===== src/rtl/sng_pkg.sv =====
// ============================================================================
// sng_pkg : shared constants, state/mode encodings and seed helper for the
//           stochastic number generator bank.  Rev 1.0
// ============================================================================
`default_nettype none

package sng_pkg;

  // Feedback taps of the 32-bit Fibonacci LFSR
  localparam int unsigned TAP_A = 31;
  localparam int unsigned TAP_B = 21;
  localparam int unsigned TAP_C = 1;
  localparam int unsigned TAP_D = 0;

  localparam logic [31:0] SEED_STRIDE   = 32'h9E3779B9;
  localparam logic [31:0] ZERO_SEED_SUB = 32'h1;

  typedef enum logic [0:0] {
    IDLE = 1'b0,
    RUN  = 1'b1
  } state_t;

  localparam logic IND  = 1'b0;
  localparam logic CORR = 1'b1;

  // An all-zero LFSR would lock up, so a zero seed is substituted
  function automatic logic [31:0] chan_seed(input logic [31:0] base, input int unsigned ch);
    logic [31:0] s;
    s = base ^ (32'(ch) * SEED_STRIDE);
    return (s == 32'h0) ? ZERO_SEED_SUB : s;
  endfunction

endpackage

`default_nettype wire


===== src/rtl/sng_if.sv =====
// ============================================================================
// sng_if : load and stream handshake bundle of the stochastic number
//          generator bank.  Rev 1.0
// ============================================================================
`default_nettype none

interface sng_if #(
  parameter int CHANNELS = 4,
  parameter int WIDTH    = 8
);
  logic                         load_valid;
  logic                         load_ready;
  logic [CHANNELS*WIDTH-1:0]    load_prob;
  logic                         load_corr;
  logic                         abort;
  logic                         out_valid;
  logic                         out_ready;
  logic [CHANNELS-1:0]          out_bits;
  logic                         out_last;

  modport master (
    output load_valid, load_prob, load_corr, abort, out_ready,
    input  load_ready, out_valid, out_bits, out_last
  );

  modport slave (
    input  load_valid, load_prob, load_corr, abort, out_ready,
    output load_ready, out_valid, out_bits, out_last
  );
endinterface

`default_nettype wire


===== src/rtl/sng_lfsr32.sv =====
// ============================================================================
// sng_lfsr32 : 32-bit Fibonacci LFSR (shift left) with seed load and step
//              enable.  Rev 1.0
// ============================================================================
`default_nettype none

module sng_lfsr32
  import sng_pkg::*;
(
  input  wire logic        clk,
  input  wire logic        rst,
  input  wire logic [31:0] seed,
  input  wire logic        load,
  input  wire logic        step,
  output logic      [31:0] state
);

  logic [31:0] r_state;
  logic        w_fb;

  assign w_fb  = r_state[TAP_A] ^ r_state[TAP_B] ^ r_state[TAP_C] ^ r_state[TAP_D];
  assign state = r_state;

  always_ff @(posedge clk) begin
    if (rst || load) begin
      r_state <= seed;
    end else if (step) begin
      r_state <= {r_state[30:0], w_fb};
    end
  end

endmodule

`default_nettype wire


===== src/rtl/sng_bank.sv =====
// ============================================================================
// sng_bank : multi-channel stochastic number generator, one frame of
//            STREAM_LEN bits per channel per load.  Rev 1.0
// ============================================================================
`default_nettype none

module sng_bank
  import sng_pkg::*;
#(
  parameter int          CHANNELS   = 4,
  parameter int          WIDTH      = 8,
  parameter int          STREAM_LEN = 256,
  parameter logic [31:0] SEED       = 32'h12345678
) (
  input  wire logic clk,
  input  wire logic rst,
  sng_if.slave      bus
);

  localparam int                CNT_W  = $clog2(STREAM_LEN);
  localparam logic [CNT_W-1:0]  C_LAST = CNT_W'(STREAM_LEN - 1);

  state_t                    r_state;
  state_t                    w_next;
  logic                      w_accept;
  logic                      w_step;
  logic                      w_last;
  logic [CNT_W-1:0]          r_cnt;
  logic [CHANNELS*WIDTH-1:0] r_prob;
  logic                      r_corr;
  logic [CHANNELS-1:0]       w_bits;
  logic [31:0]               w_lfsr [CHANNELS];

  assign w_last       = (r_state == RUN) && (r_cnt == C_LAST);
  assign bus.out_last = w_last;
  assign bus.out_bits = w_bits;

  always_ff @(posedge clk) begin
    if (rst) begin
      r_state <= IDLE;
    end else begin
      r_state <= w_next;
    end
  end

  // Abort wins over a simultaneous transfer, so the LFSRs never step on it
  always_comb begin
    w_next         = r_state;
    w_accept       = 1'b0;
    w_step         = 1'b0;
    bus.load_ready = 1'b0;
    bus.out_valid  = 1'b0;
    case (r_state)
      IDLE: begin
        bus.load_ready = 1'b1;
        if (bus.load_valid) begin
          w_accept = 1'b1;
          w_next   = RUN;
        end
      end
      RUN: begin
        bus.out_valid = 1'b1;
        if (bus.abort) begin
          w_next = IDLE;
        end else if (bus.out_ready) begin
          w_step = 1'b1;
          if (w_last) begin
            w_next = IDLE;
          end
        end
      end
      default: w_next = IDLE;
    endcase
  end

  always_ff @(posedge clk) begin
    if (rst) begin
      r_cnt  <= '0;
      r_prob <= '0;
      r_corr <= IND;
    end else if (w_accept) begin
      r_cnt  <= '0;
      r_prob <= bus.load_prob;
      r_corr <= bus.load_corr;
    end else if (w_step && !w_last) begin
      r_cnt  <= r_cnt + 1'b1;
    end
  end

  for (genvar c = 0; c < CHANNELS; c++) begin : g_ch
    logic [31:0] w_src;

    sng_lfsr32 u_lfsr (
      .clk   (clk),
      .rst   (rst),
      .seed  (chan_seed(SEED, c)),
      .load  (w_accept),
      .step  (w_step),
      .state (w_lfsr[c])
    );

    assign w_src     = (r_corr == CORR) ? w_lfsr[0] : w_lfsr[c];
    assign w_bits[c] = (w_src[WIDTH-1:0] < r_prob[c*WIDTH +: WIDTH]);
  end

endmodule

`default_nettype wire


===== src/flat_wrapper.sv =====
// flat-port wrapper written by rule: the top's interface ports become plain ports
module sng_bank_flat import sng_pkg::*;
#(
  parameter int          CHANNELS   = 4,
  parameter int          WIDTH      = 8,
  parameter int          STREAM_LEN = 256,
  parameter logic [31:0] SEED       = 32'h12345678
)
  (clk, rst, bus_load_valid, bus_load_prob, bus_load_corr, bus_abort, bus_out_ready, bus_load_ready, bus_out_valid, bus_out_bits, bus_out_last);
  sng_if #(.CHANNELS(CHANNELS), .WIDTH(WIDTH)) bus_i ();
  input  wire logic clk;
  input  wire logic rst;
  input wire logic [$bits(bus_i.load_valid)-1:0] bus_load_valid;
  input wire logic [$bits(bus_i.load_prob)-1:0] bus_load_prob;
  input wire logic [$bits(bus_i.load_corr)-1:0] bus_load_corr;
  input wire logic [$bits(bus_i.abort)-1:0] bus_abort;
  input wire logic [$bits(bus_i.out_ready)-1:0] bus_out_ready;
  output wire logic [$bits(bus_i.load_ready)-1:0] bus_load_ready;
  output wire logic [$bits(bus_i.out_valid)-1:0] bus_out_valid;
  output wire logic [$bits(bus_i.out_bits)-1:0] bus_out_bits;
  output wire logic [$bits(bus_i.out_last)-1:0] bus_out_last;
  assign bus_i.load_valid = bus_load_valid;
  assign bus_i.load_prob = bus_load_prob;
  assign bus_i.load_corr = bus_load_corr;
  assign bus_i.abort = bus_abort;
  assign bus_i.out_ready = bus_out_ready;
  assign bus_load_ready = bus_i.load_ready;
  assign bus_out_valid = bus_i.out_valid;
  assign bus_out_bits = bus_i.out_bits;
  assign bus_out_last = bus_i.out_last;
  sng_bank #(.CHANNELS(CHANNELS), .WIDTH(WIDTH), .STREAM_LEN(STREAM_LEN), .SEED(SEED)) u_core (.clk(clk), .rst(rst), .bus(bus_i));
endmodule

===== config.mk =====
export PLATFORM = asap7
export DESIGN_NAME = sng_bank_flat
export DESIGN_NICKNAME = d
export VERILOG_FILES = /design/src/rtl/sng_pkg.sv /design/src/rtl/sng_if.sv /design/src/rtl/sng_lfsr32.sv /design/src/rtl/sng_bank.sv /design/src/flat_wrapper.sv
export SDC_FILE = /design/constraint.sdc
export NUM_CORES = 1
export LEC_CHECK = 0
export ABC_AREA = 1
export BUFFER_PORTS_ARGS = -buffer_cell BUFx2_ASAP7_75t_R
export CAP_MARGIN = 20
export CORE_AREA = 1 1 19.3 14
export CORNER = TC
export DETAILED_ROUTE_END_ITERATION = 12
export DIE_AREA = 0 0 20.3 15
export PLACE_DENSITY_LB_ADDON = 0.05
export SYNTH_ARGS = -nofsm -noshare
export SYNTH_HDL_FRONTEND = slang
export SYNTH_SLANG_ARGS = --single-unit
export TNS_END_PERCENT = 5

===== constraint.sdc =====
# times in ps, capacitances in fF
create_clock -name clk -period 412 [get_ports clk]
set_input_delay 82.4 -clock clk [delete_from_list [all_inputs] [get_ports clk]]
set_output_delay 82.4 -clock clk [all_outputs]
set_load 5 [all_outputs]

==> flow_results.xml, run 1 <==
<?xml version="1.0" encoding="UTF-8"?>
<metrics>
  <group name="status">
    <metric name="violations" unit="">negative setup slack</metric>
    <metric name="status" unit="">finished with violations</metric>
  </group>
  <group name="sta">
    <metric name="worstMarginPinSlew" unit="ps">233</metric>
    <metric name="maxClockFrequency" unit="MHz">2430</metric>
    <metric name="final.min_clock_period" unit="ps">412</metric>
    <metric name="setup_viol_count_final" unit="">1</metric>
    <metric name="layout_setup_ws" unit="ps">-0.151</metric>
    <metric name="worst_slew_margin_rel" unit="">0.271</metric>
    <metric name="grt_setup_unrepaired" unit="">yes</metric>
    <metric name="report.final.hold_viol_count" unit="">0</metric>
    <metric name="final.period_utilization" unit="">1.00</metric>
    <metric name="timing_max_transition_violations_final" unit="">0</metric>
    <metric name="finClkSkew" unit="ps">5.73</metric>
  </group>
  <group name="setup_path">
    <metric name="worst-path-max-fanout" unit="">6</metric>
    <metric name="r2r_setup_slack" unit="ps">75</metric>
    <metric name="critical_path.reg2reg.startpoint" unit="">u_core.r_state</metric>
    <metric name="r2r.worst_path.cells" unit="">7</metric>
    <metric name="worst-endpoint-arrival" unit="ps">330</metric>
    <metric name="crit-reg2reg-capture" unit="">u_core.r_cnt[0]</metric>
    <metric name="worst_ep_required_time" unit="ps">330</metric>
    <metric name="cp-end-kind" unit="">primary output</metric>
    <metric name="worst_setup_path_start_kind" unit="">register</metric>
    <metric name="crit_type" unit="">register to primary output</metric>
  </group>
  <group name="floorplanning">
    <metric name="die_h" unit="µm">15</metric>
    <metric name="fp.coreArea" unit="µm²">232</metric>
    <metric name="floorplan.die_area" unit="µm²">305</metric>
    <metric name="fp.dieW" unit="µm">20.3</metric>
    <metric name="rows" unit="">47</metric>
    <metric name="floorplan.initialDensity" unit="">0.507</metric>
    <metric name="ios" unit="">45</metric>
  </group>
  <group name="global_routing">
    <metric name="first_global_vias" unit="">7127</metric>
    <metric name="global_route.usage.total" unit="">0.0793</metric>
    <metric name="gr-total-overflow" unit="">0</metric>
    <metric name="global_route_wire_length_before_repair" unit="µm">3210</metric>
    <metric name="largest_net_degree_at_the_start_of_global_routing" unit="">98</metric>
  </group>
  <group name="layout">
    <metric name="layout.cells.non_filler" unit="">1011</metric>
    <metric name="total_inserted_antenna_cells" unit="">0</metric>
    <metric name="fillerInstances" unit="">1192</metric>
    <metric name="finalNetCount" unit="">943</metric>
    <metric name="final-seq-area" unit="µm²">49.6</metric>
    <metric name="drive_gt1_frac" unit="">0.303</metric>
    <metric name="layout_stage_area_growth_over_the_synthesis_result" unit="%">8.34</metric>
    <metric name="area_of_the_multi_input_gates" unit="µm²">58.4</metric>
  </group>
  <group name="min_path">
    <metric name="worstHoldStart" unit="">rst</metric>
    <metric name="holdPathEnd" unit="">u_core.r_state</metric>
    <metric name="worst_hold_path.num_cells" unit="">2</metric>
    <metric name="hold_path_class" unit="">input port to register</metric>
  </group>
  <group name="job">
    <metric name="maxCapViolCount" unit="">0</metric>
  </group>
  <group name="clock_network">
    <metric name="htree_levels" unit="">4</metric>
    <metric name="cts_num_sinks" unit="">170</metric>
    <metric name="clock_tree.root_cell" unit="">BUFx4</metric>
    <metric name="clock_tree_from_tritoncts" unit="">done</metric>
    <metric name="path_clk_slew" unit="ps">16</metric>
    <metric name="cts_buffer_depth" unit="">2</metric>
    <metric name="numCtsBuffers" unit="">17</metric>
    <metric name="worst_skew_pair.late_latency" unit="ps">85</metric>
  </group>
  <group name="place">
    <metric name="dp_cells" unit="">969</metric>
    <metric name="port-buffer-count" unit="">44</metric>
    <metric name="gpl.final_weighted_congestion" unit="">0.524</metric>
    <metric name="place_worst_setup_slack" unit="ps">45.0</metric>
    <metric name="place_hpwl" unit="µm">1250</metric>
  </group>
  <group name="drt">
    <metric name="detail_route.drc_violations" unit="">0</metric>
    <metric name="antenna_violating_nets_left" unit="">0</metric>
    <metric name="detailroute.via_count" unit="">7111</metric>
    <metric name="vias_per_instance" unit="">7.03</metric>
    <metric name="routed_wl" unit="µm">1890</metric>
    <metric name="drtPass1Iterations" unit="">4</metric>
    <metric name="drt-initial-drc-count" unit="">159</metric>
    <metric name="detail_route.wl_per_cell" unit="µm">1.87</metric>
  </group>
  <group name="pwr">
    <metric name="max_vdd_drop" unit="mV">3.25</metric>
    <metric name="power_dens_cells" unit="nW/µm²">9080</metric>
    <metric name="p_leak" unit="nW">114</metric>
  </group>
  <group name="synthesis">
    <metric name="proportion_of_netlist_area_held_by_the_largest_area_contributor" unit="">0.423</metric>
    <metric name="avgSynthCellArea" unit="µm²">0.133</metric>
    <metric name="postSynthCellCount" unit="">879</metric>
    <metric name="yosys-top-cells-area" unit="">DFFHQNx1, OA21x2, AO21x1</metric>
    <metric name="synth.cell_area" unit="µm²">117</metric>
    <metric name="yosys_register_bits" unit="">170</metric>
    <metric name="synth_area_leader_cell" unit="">DFFHQNx1</metric>
    <metric name="synth_fp_nets" unit="">917</metric>
    <metric name="synth_warnings" unit="">1</metric>
    <metric name="synth_seq_area_share" unit="">0.423</metric>
    <metric name="synthDistinctLibCells" unit="">33</metric>
  </group>
</metrics>
worst max path at each step:
stage | startpoint | endpoint | slack, ps | cells past startpoint
after global routing | u_core.r_corr | bus_out_bits[3] | -17 | 9
after global placement | u_core.r_corr | bus_out_bits[3] | 47 | 9
after floorplan | u_core.r_corr | bus_out_bits[3] | 110 | 8
after CTS | u_core.r_corr | bus_out_bits[2] | -2 | 10
final | u_core.r_corr | bus_out_bits[3] | -0.2 | 9
after detailed placement | u_core.r_corr | bus_out_bits[3] | 45 | 9
cells in the mapped netlist:
library cell and count:
DFFHQNx1 170, AO21x1 117, OA21x2 112, INVx1 92, AOI21x1 74, NOR2x1 60
OAI21x1 51, NAND2x1 49, BUFx2 34, XOR2x2 15, BUFx3 14, NAND3x1 12
NOR2x2 12, OA211x2 10, OR3x1 10, AND2x2 6, NAND2x2 5, BUFx4f 4
INVx2 4, NOR3x1 4, XNOR2x2 4, AOI22x1 3, BUFx12f 3, MAJx2 3
AND2x4 2, INVx3 2, AND3x1 1, AND4x1 1, AOI211x1 1, BUFx6f 1
INVx4 1, INVx8 1, OR2x2 1
cell type report:
cell class                      instances  share of cell area
Tap cell                               94              0.0216
Multi-Input combinational cell        553               0.459
Clock inverter                          5             0.00367
Clock buffer                           26              0.0430
Timing Repair inverter                  1            0.000803
Timing Repair Buffer                   62              0.0442
Sequential cell                       170               0.390
Inverter                              100              0.0373
metal layers:
layer / wire, µm / track usage
M7: 0 / 0
M6: 0 / 0
M5: 31 / 0.0195
M4: 108 / 0.0236
M3: 888 / 0.148
M2: 864 / 0.196
through the flow:
stage / instance area (µm²) / hold slack [ps] / utilization / TNS (ps) / power (mW)
after global routing: 127 / 7.49 / 0.549 / -42.0 / 1.18
after global placement: 119 / 51.5 / 0.515 / 0 / 0.692
after floorplan: 117 / 50.1 / - / 0 / 0.679
final: 127 / 12.5 / 0.549 / -0.151 / 1.15
after detailed placement: 119 / 52.5 / 0.515 / 0 / 0.694
after CTS: 127 / 9.62 / 0.548 / -3.17 / 1.16
registers in the layout (all words and copies together), names as in the netlist:
register / flops
u_core.r_cnt: 8
u_core.r_corr: 1
u_core.g_ch.u_lfsr.state: 128
u_core.r_state: 1
u_core.r_prob: 32
worst max-delay path, stage by stage (launching register included):
cell and delay, ps:
DFFHQNx2 66, BUFx6f 30, NOR2x2 19, INVx4 20, AOI21x1 23, NOR2x1 18, NAND2x1 14, NOR2x1 12
AOI21x1 13, BUFx3 24
where the power goes:
group          switching [mW]  internal, mW  total [mW]
logic                  0.0873        0.0733       0.161
registers              0.0138         0.510       0.524
clock network           0.187         0.282       0.469
total                   0.288         0.866        1.15
placed cells by master, fill, tap and decap left out, types with 4 or more instances in the layout:
master	n
NAND2x2	5
BUFx10	20
NAND3x1	10
BUFx6f	6
INVx2	4
XOR2x2	15
NOR3x1	4
AO21x1	117
OAI21x1	51
BUFx3	11
OA21x2	112
BUFx2	43
INVx1	91
OR3x1	10
NOR2x1	58
AND2x2	6
XNOR2x2	4
NOR2x2	14
AOI21x1	74
DFFHQNx1	169
NAND2x1	49
OA211x2	10
logic make-up after synthesis:
family          after synthesis  synth area share
flops                       170             0.423
compound gates              368             0.324
buf+inv                     156            0.0830
xor+xnor                     19            0.0260
simple gates                163             0.141
fa+ha+maj                     3           0.00336
what timing repair did:
item,CTS,global route
gates resized for setup,10,4
gates cloned,2,0
hold buffers,0,0
setup buffers,9,0
pin swaps,0,2
endpoints found under the setup margin,3,3
(Power assumes the default switching activity.)
==> inputs of run 2 (changes only) <==
Settings changed: REMOVE_ABC_BUFFERS set to 1.
==> run 2 against run 1 <==
The flow still finishes with violations (negative setup slack). First-iteration DRC count is 45% lower. Clock skew is 0.099 ps lower. Final cell count is 0.20% higher. Utilization is 0.082 points higher. Via count is 2.2% higher. Final area is 0.15% higher. Power is 1.5% lower. Critical path depth stayed put. Non-clock buffer count is 2 higher. Hold slack worse by 2.4 ps. Sequential share of layout area is 0.058 points lower. Critical path type unchanged. Critical endpoint is now bus_out_bits[2].
==> flow_results.xml, run 2 (same netlist as run 1, synthesis figures left out) <==
<?xml version="1.0" encoding="UTF-8"?>
<metrics>
  <group name="floorplanning">
    <metric name="floorplan.initialDensity" unit="">0.507</metric>
    <metric name="rows" unit="">47</metric>
    <metric name="die_h" unit="µm">15</metric>
    <metric name="fp.dieW" unit="µm">20.3</metric>
    <metric name="floorplan.die_area" unit="µm²">305</metric>
    <metric name="fp.coreArea" unit="µm²">232</metric>
    <metric name="ios" unit="">45</metric>
  </group>
  <group name="setup_path">
    <metric name="critical_path_buffer_and_inverter_count" unit="">3</metric>
    <metric name="cp-end-kind" unit="">primary output</metric>
    <metric name="crit_type" unit="">register to primary output</metric>
    <metric name="path_delay_family" unit="">simple AND/OR/NAND/NOR gates</metric>
    <metric name="critical_path_cell_by_cell" unit="">BUFx6f -&gt; BUFx6f -&gt; NOR2x2 -&gt; NOR3x1 -&gt; NOR2x1 -&gt; NAND2x1 -&gt; AOI21x1 -&gt; AOI21x1 -&gt; BUFx3</metric>
    <metric name="slowest_delay" unit="ps">66</metric>
    <metric name="worst_ep_required_time" unit="ps">330</metric>
    <metric name="worst-endpoint-arrival" unit="ps">336</metric>
    <metric name="worst-path-max-fanout" unit="">8</metric>
    <metric name="worst_setup_path_start_kind" unit="">register</metric>
    <metric name="slowest_stage" unit="">DFFHQNx2</metric>
  </group>
  <group name="drt">
    <metric name="detailroute.via_count" unit="">7264</metric>
    <metric name="detail_route.drc_violations" unit="">0</metric>
    <metric name="drt-initial-drc-count" unit="">87</metric>
    <metric name="routed_wl" unit="µm">2000</metric>
    <metric name="drtPass1Iterations" unit="">3</metric>
    <metric name="detail_route.wl_per_cell" unit="µm">1.98</metric>
    <metric name="vias_per_instance" unit="">7.17</metric>
    <metric name="antenna_violating_nets_left" unit="">0</metric>
  </group>
  <group name="layout">
    <metric name="layout_stage_area_growth_over_the_synthesis_result" unit="%">8.50</metric>
    <metric name="finalNetCount" unit="">944</metric>
    <metric name="final_area" unit="µm²">127</metric>
    <metric name="largest_register_ff_count" unit="">128</metric>
    <metric name="mostFrequentLayoutCell" unit="">DFFHQNx1</metric>
    <metric name="final_cell_mix" unit="">DFFHQNx1, AO21x1, OA21x2</metric>
    <metric name="fillerInstances" unit="">1162</metric>
    <metric name="drive_gt1_frac" unit="">0.304</metric>
    <metric name="layout.core_utilization" unit="">0.550</metric>
    <metric name="total_inserted_antenna_cells" unit="">0</metric>
  </group>
  <group name="clock_network">
    <metric name="numCtsBuffers" unit="">17</metric>
    <metric name="clock_tree.root_cell" unit="">BUFx4</metric>
    <metric name="htree_levels" unit="">4</metric>
    <metric name="cts_num_sinks" unit="">170</metric>
    <metric name="cts_buffer_depth" unit="">2</metric>
    <metric name="path_clk_slew" unit="ps">18</metric>
    <metric name="clock_tree_from_tritoncts" unit="">done</metric>
    <metric name="worst_skew_pair.late_latency" unit="ps">86</metric>
    <metric name="holdBufCountCts" unit="">0</metric>
  </group>
  <group name="pwr">
    <metric name="power_dens_cells" unit="nW/µm²">8930</metric>
    <metric name="p_leak" unit="nW">113</metric>
    <metric name="max_vdd_drop" unit="mV">3.28</metric>
  </group>
  <group name="sta">
    <metric name="final.period_utilization" unit="">1.02</metric>
    <metric name="grt_setup_unrepaired" unit="">yes</metric>
    <metric name="maxClockFrequency" unit="MHz">2390</metric>
    <metric name="timing_max_transition_violations_final" unit="">0</metric>
    <metric name="final.min_clock_period" unit="ps">419</metric>
    <metric name="worstMarginPinSlew" unit="ps">230</metric>
    <metric name="worst_slew_margin_rel" unit="">0.280</metric>
    <metric name="finClkSkew" unit="ps">5.63</metric>
    <metric name="report.final.hold_viol_count" unit="">0</metric>
    <metric name="layout_setup_ws" unit="ps">-6.52</metric>
    <metric name="setup_viol_count_final" unit="">3</metric>
  </group>
  <group name="global_routing">
    <metric name="global_route_wire_length_before_repair" unit="µm">3300</metric>
    <metric name="largest_net_degree_at_the_start_of_global_routing" unit="">129</metric>
    <metric name="first_global_vias" unit="">6936</metric>
    <metric name="gr-total-overflow" unit="">0</metric>
    <metric name="global_route.usage.total" unit="">0.0830</metric>
  </group>
  <group name="place">
    <metric name="placement.cell_area" unit="µm²">120</metric>
    <metric name="gpl.final_weighted_congestion" unit="">0.527</metric>
    <metric name="port-buffer-count" unit="">44</metric>
    <metric name="place_hpwl" unit="µm">1300</metric>
  </group>
  <group name="job">
    <metric name="maxCapViolCount" unit="">0</metric>
  </group>
  <group name="status">
    <metric name="status" unit="">finished with violations</metric>
    <metric name="violations" unit="">negative setup slack</metric>
  </group>
  <group name="min_path">
    <metric name="hold_path_class" unit="">input port to register</metric>
  </group>
</metrics>
## run 2: repair_timing
action,in CTS,in global routing
setup buffers,7,1
gates resized for setup,12,2
endpoints found under the setup margin,3,4
pin swaps,4,7
gates cloned,0,0
endpoints found under the hold margin,0,0
## run 2: final timing paths
kind	end	startpoint	cells past startpoint	slack [ps]
max	bus_out_bits[2]	u_core.r_corr	9	-7
min	u_core.r_state	rst	2	10
max reg2reg	u_core.g_ch[1].u_lfsr.state[21]	u_core.r_state	6	89
min reg2reg	u_core.g_ch[0].u_lfsr.state[28]	u_core.g_ch[0].u_lfsr.state[27]	1	48
## run 2: final cells by class
class	count	area, µm²	area share
clock buffers	20	4.45	0.0349
clock inverters	12	1.81	0.0142
inverters	100	4.68	0.0368
multi-input cells	553	58.2	0.458
flip-flops and latches	170	49.6	0.390
well taps	94	2.74	0.0215
repair buffers	64	5.79	0.0455
## run 2: worst reg2reg max path, delay by kind of cell, from the launching register on
kind                   cells  stage delay [ps]
AOI/OAI and AO/OA          2              117
and+or+nand+nor            2               74
DFF                        1               74
buffers and inverters      2               41
## run 2: per-stage QoR
stage	worst slack [ps]	instances	TNS [ps]	power, mW	hold WS (ps)
CTS	-7.64	1012	-18.3	1.14	7.41
detailed placement	42.2	973	0	0.696	52.3
global route	-20.5	1013	-59.1	1.16	3.71
floorplan	-144	823	-6834	0.670	50.1
finish	-6.52	1013	-14.1	1.14	10.1
global placement	45.2	973	0	0.694	51.7
## run 2: power by group
group          internal, mW  total (mW)  switching, mW
Combinational        0.0735       0.161         0.0874
Sequential            0.510       0.524         0.0142
Clock                 0.245       0.452          0.207
Total                 0.828        1.14          0.309
## run 2: routing by layer
metal  GRT usage  wire length (µm)  part of all wire
M4        0.0235               103             0.051
M6             0                 0                 0
M2         0.206               924              0.46
M5        0.0204                40             0.020
M7             0                 0                 0
M3         0.156               933              0.47
==> inputs of run 3 (changes only) <==
Settings changed: ABC_AREA 1 to not set, CORE_AREA 1 1 19.3 14 to 1 1 18.6 13.6, DIE_AREA 0 0 20.3 15 to 0 0 19.6 14.6.
==> run 3 against run 2 <==
The flow still finishes with violations (negative setup slack). Hold slack better by 10 ps. Final area is 6.7% lower. Global-route usage decreased by 0.32 points. Worst setup slack worse by 35 ps. Combinational power shrank 29%. Synthesized area down 7.5%. Routed wire length down 8.4%. Sequential power about the same.
==> flow_results.xml, run 3 <==
<?xml version="1.0" encoding="UTF-8"?>
<metrics>
  <group name="global_routing">
    <metric name="first_global_vias" unit="">6214</metric>
    <metric name="gr-total-overflow" unit="">0</metric>
    <metric name="gr-usage-m3" unit="">0.145</metric>
    <metric name="grt_util_m2" unit="">0.199</metric>
    <metric name="use_m4" unit="">0.0249</metric>
    <metric name="largest_net_degree_at_the_start_of_global_routing" unit="">97</metric>
    <metric name="busiest_layer" unit="">M2</metric>
    <metric name="global_route.usage.total" unit="">0.0798</metric>
    <metric name="global_route_wire_length_before_repair" unit="µm">2970</metric>
  </group>
  <group name="synthesis">
    <metric name="synth.cell_area" unit="µm²">108</metric>
    <metric name="ys_async_sr_fraction" unit="">0</metric>
    <metric name="avgSynthCellArea" unit="µm²">0.135</metric>
    <metric name="proportion_of_netlist_area_held_by_the_largest_area_contributor" unit="">0.457</metric>
    <metric name="yosys_most_used_dff" unit="">DFFHQNx1</metric>
    <metric name="synth_seq_area_share" unit="">0.457</metric>
    <metric name="postSynthCellCount" unit="">806</metric>
    <metric name="yosys-top-cells-area" unit="">DFFHQNx1, NAND2x1, OA211x2</metric>
    <metric name="synth_warnings" unit="">1</metric>
    <metric name="synthDistinctLibCells" unit="">33</metric>
    <metric name="yosys_register_bits" unit="">170</metric>
    <metric name="synth_most_common_cell" unit="">DFFHQNx1</metric>
    <metric name="most_common_library_cells_after_synthesis" unit="">DFFHQNx1, NAND2x1, OA211x2</metric>
    <metric name="synth_area_leader_cell" unit="">DFFHQNx1</metric>
  </group>
  <group name="setup_path">
    <metric name="timing.critical_path.mode_cell" unit="">OA211x2</metric>
    <metric name="critical_path_cell_by_cell" unit="">BUFx6f -&gt; NAND2x1 -&gt; OA21x2 -&gt; XOR2x2 -&gt; OA211x2 -&gt; OA211x2 -&gt; AOI21x1 -&gt; BUFx3</metric>
    <metric name="slowest_stage" unit="">DFFHQNx1</metric>
    <metric name="worst-path-max-fanout" unit="">8</metric>
    <metric name="worst_ep_required_time" unit="ps">330</metric>
    <metric name="slowest_delay" unit="ps">71</metric>
    <metric name="worst-endpoint-arrival" unit="ps">371</metric>
    <metric name="worst_setup_path_start_kind" unit="">register</metric>
    <metric name="crit_type" unit="">register to primary output</metric>
    <metric name="cp-end-kind" unit="">primary output</metric>
  </group>
  <group name="place">
    <metric name="gpl.final_weighted_congestion" unit="">0.540</metric>
    <metric name="placement.cell_area" unit="µm²">111</metric>
    <metric name="place_worst_setup_slack" unit="ps">44.5</metric>
    <metric name="port-buffer-count" unit="">44</metric>
    <metric name="place_hpwl" unit="µm">1130</metric>
  </group>
  <group name="pwr">
    <metric name="power_dens_cells" unit="nW/µm²">9260</metric>
    <metric name="p_leak" unit="nW">111</metric>
    <metric name="max_vdd_drop" unit="mV">3.42</metric>
  </group>
  <group name="clock_network">
    <metric name="clock_tree_from_tritoncts" unit="">done</metric>
    <metric name="cts_num_sinks" unit="">170</metric>
    <metric name="path_clk_slew" unit="ps">19</metric>
    <metric name="htree_levels" unit="">4</metric>
    <metric name="numCtsBuffers" unit="">17</metric>
    <metric name="clock_tree.root_cell" unit="">BUFx4</metric>
    <metric name="worst_skew_pair.late_latency" unit="ps">86</metric>
    <metric name="cts_buffer_depth" unit="">2</metric>
  </group>
  <group name="layout">
    <metric name="total_inserted_antenna_cells" unit="">0</metric>
    <metric name="mostFrequentLayoutCell" unit="">DFFHQNx1</metric>
    <metric name="final_area" unit="µm²">119</metric>
    <metric name="final_cell_mix" unit="">DFFHQNx1, NAND2x1, OA211x2</metric>
    <metric name="layout_stage_area_growth_over_the_synthesis_result" unit="%">9.46</metric>
    <metric name="largest_register_ff_count" unit="">128</metric>
    <metric name="finalNetCount" unit="">867</metric>
    <metric name="fillerInstances" unit="">1112</metric>
    <metric name="drive_gt1_frac" unit="">0.384</metric>
  </group>
  <group name="sta">
    <metric name="maxClockFrequency" unit="MHz">2200</metric>
    <metric name="finClkSkew" unit="ps">6.01</metric>
    <metric name="timing_max_transition_violations_final" unit="">0</metric>
    <metric name="final.period_utilization" unit="">1.10</metric>
    <metric name="final.min_clock_period" unit="ps">454</metric>
    <metric name="report.final.hold_viol_count" unit="">0</metric>
    <metric name="worstMarginPinSlew" unit="ps">255</metric>
    <metric name="layout_setup_ws" unit="ps">-41.7</metric>
    <metric name="grt_setup_unrepaired" unit="">yes</metric>
    <metric name="worst_slew_margin_rel" unit="">0.203</metric>
    <metric name="timing.setup.tns" unit="ps">-105</metric>
    <metric name="setup_viol_count_final" unit="">3</metric>
  </group>
  <group name="drt">
    <metric name="routed_wl" unit="µm">1830</metric>
    <metric name="detail_route.wl_per_cell" unit="µm">1.96</metric>
    <metric name="drt-initial-drc-count" unit="">165</metric>
    <metric name="drtPass1Iterations" unit="">6</metric>
    <metric name="detailroute.via_count" unit="">6744</metric>
    <metric name="antenna_violating_nets_left" unit="">0</metric>
    <metric name="vias_per_instance" unit="">7.22</metric>
    <metric name="detail_route.drc_violations" unit="">0</metric>
  </group>
  <group name="status">
    <metric name="status" unit="">finished with violations</metric>
    <metric name="violations" unit="">negative setup slack</metric>
  </group>
  <group name="job">
    <metric name="maxCapViolCount" unit="">0</metric>
  </group>
  <group name="floorplanning">
    <metric name="floorplan.die_area" unit="µm²">286</metric>
    <metric name="die_h" unit="µm">14.6</metric>
    <metric name="rows" unit="">46</metric>
    <metric name="ios" unit="">45</metric>
    <metric name="floorplan.initialDensity" unit="">0.498</metric>
    <metric name="fp.coreArea" unit="µm²">218</metric>
    <metric name="fp.dieW" unit="µm">19.6</metric>
  </group>
  <group name="min_path">
    <metric name="hold_path_class" unit="">input port to register</metric>
  </group>
</metrics>
[run 3: cell count changes after synthesis, moves of 55 or more]
cell | before | now
NOR2x1 | 60 | 5
OA21x2 | 112 | 14
NAND2x1 | 49 | 163
AOI21x1 | 74 | 8
OA211x2 | 10 | 111
[run 3: cell type report]
type / count / area (µm²) / area share
Timing Repair Buffer: 62 / 5.26 / 0.0443
Sequential cell: 170 / 49.6 / 0.418
Inverter: 65 / 2.87 / 0.0242
Multi-Input combinational cell: 513 / 51.8 / 0.437
Clock inverter: 10 / 1.72 / 0.0145
Clock buffer: 22 / 4.77 / 0.0402
Tap cell: 92 / 2.68 / 0.0226
[run 3: stage by stage]
step            util  hold slack [ps]  total power [mW]  instances
2_1_floorplan      -             62.4             0.629        748
5_1_grt        0.545             14.5              1.13        934
3_5_place_dp   0.511             63.7             0.648        895
6_report       0.545             20.4              1.10        934
3_3_place_gp   0.511             63.7             0.648        895
4_1_cts        0.544             2.58              1.10        933
[run 3: cell families (layout without fill, tap and decap cells)]
logic type,after synthesis,count (layout),synth area share
adders and majority gates,5,5,0.00605
and+or+nand+nor,270,270,0.222
DFF,170,170,0.457
xor gates and xnor gates,20,20,0.0296
buffers and inverters,123,159,0.0661
AOI/OAI and AO/OA,218,218,0.220
[run 3: critical path, delay by kind of cell, from the launching register on]
family / cells / cell delay, ps
AO/OA/AOI/OAI: 4 / 112
AND/OR/NAND/NOR: 1 / 15
flip-flops: 1 / 71
XOR/XNOR: 1 / 27
buffers and inverters: 2 / 59
[run 3: final timing paths]
| check | cells after the start | end | slack (ps) | from |
|---|---|---|---|---|
| worst max-delay path | 8 | bus_out_bits[1] | -42 | u_core.r_corr |
| worst min-delay path | 3 | u_core.r_state | 20 | rst |
| worst max register to register | 4 | u_core.g_ch[2].u_lfsr.state[31] | 52 | u_core.r_state |
| worst min register to register | 2 | u_core.g_ch[3].u_lfsr.state[30] | 64 | u_core.g_ch[3].u_lfsr.state[30] |
[run 3: power by group]
group	switching, mW	internal [mW]
Sequential	0.0131	0.507
Combinational	0.0574	0.0572
Clock	0.205	0.259
Total	0.276	0.823
[run 3: what timing repair did]
action | in CTS | in global routing
endpoints found under the hold margin | 0 | 1
hold buffers | 0 | 1
cloned | 1 | 0
resized for setup | 6 | 4
setup endpoints to repair | 3 | 4
setup buffers | 5 | 0
pin swaps | 8 | 3
[run 3: metal layers]
| layer | wire [µm] | vias to the layer above | share of wire |
|---|---|---|---|
| M3 | 834 | 237 | 0.45 |
| M1 | - | 2753 | - |
| M4 | 104 | 47 | 0.057 |
| M6 | 0 | 0 | 0 |
| M2 | 854 | 3707 | 0.47 |
| M7 | 0 | - | 0 |
| M5 | 41 | 0 | 0.022 |
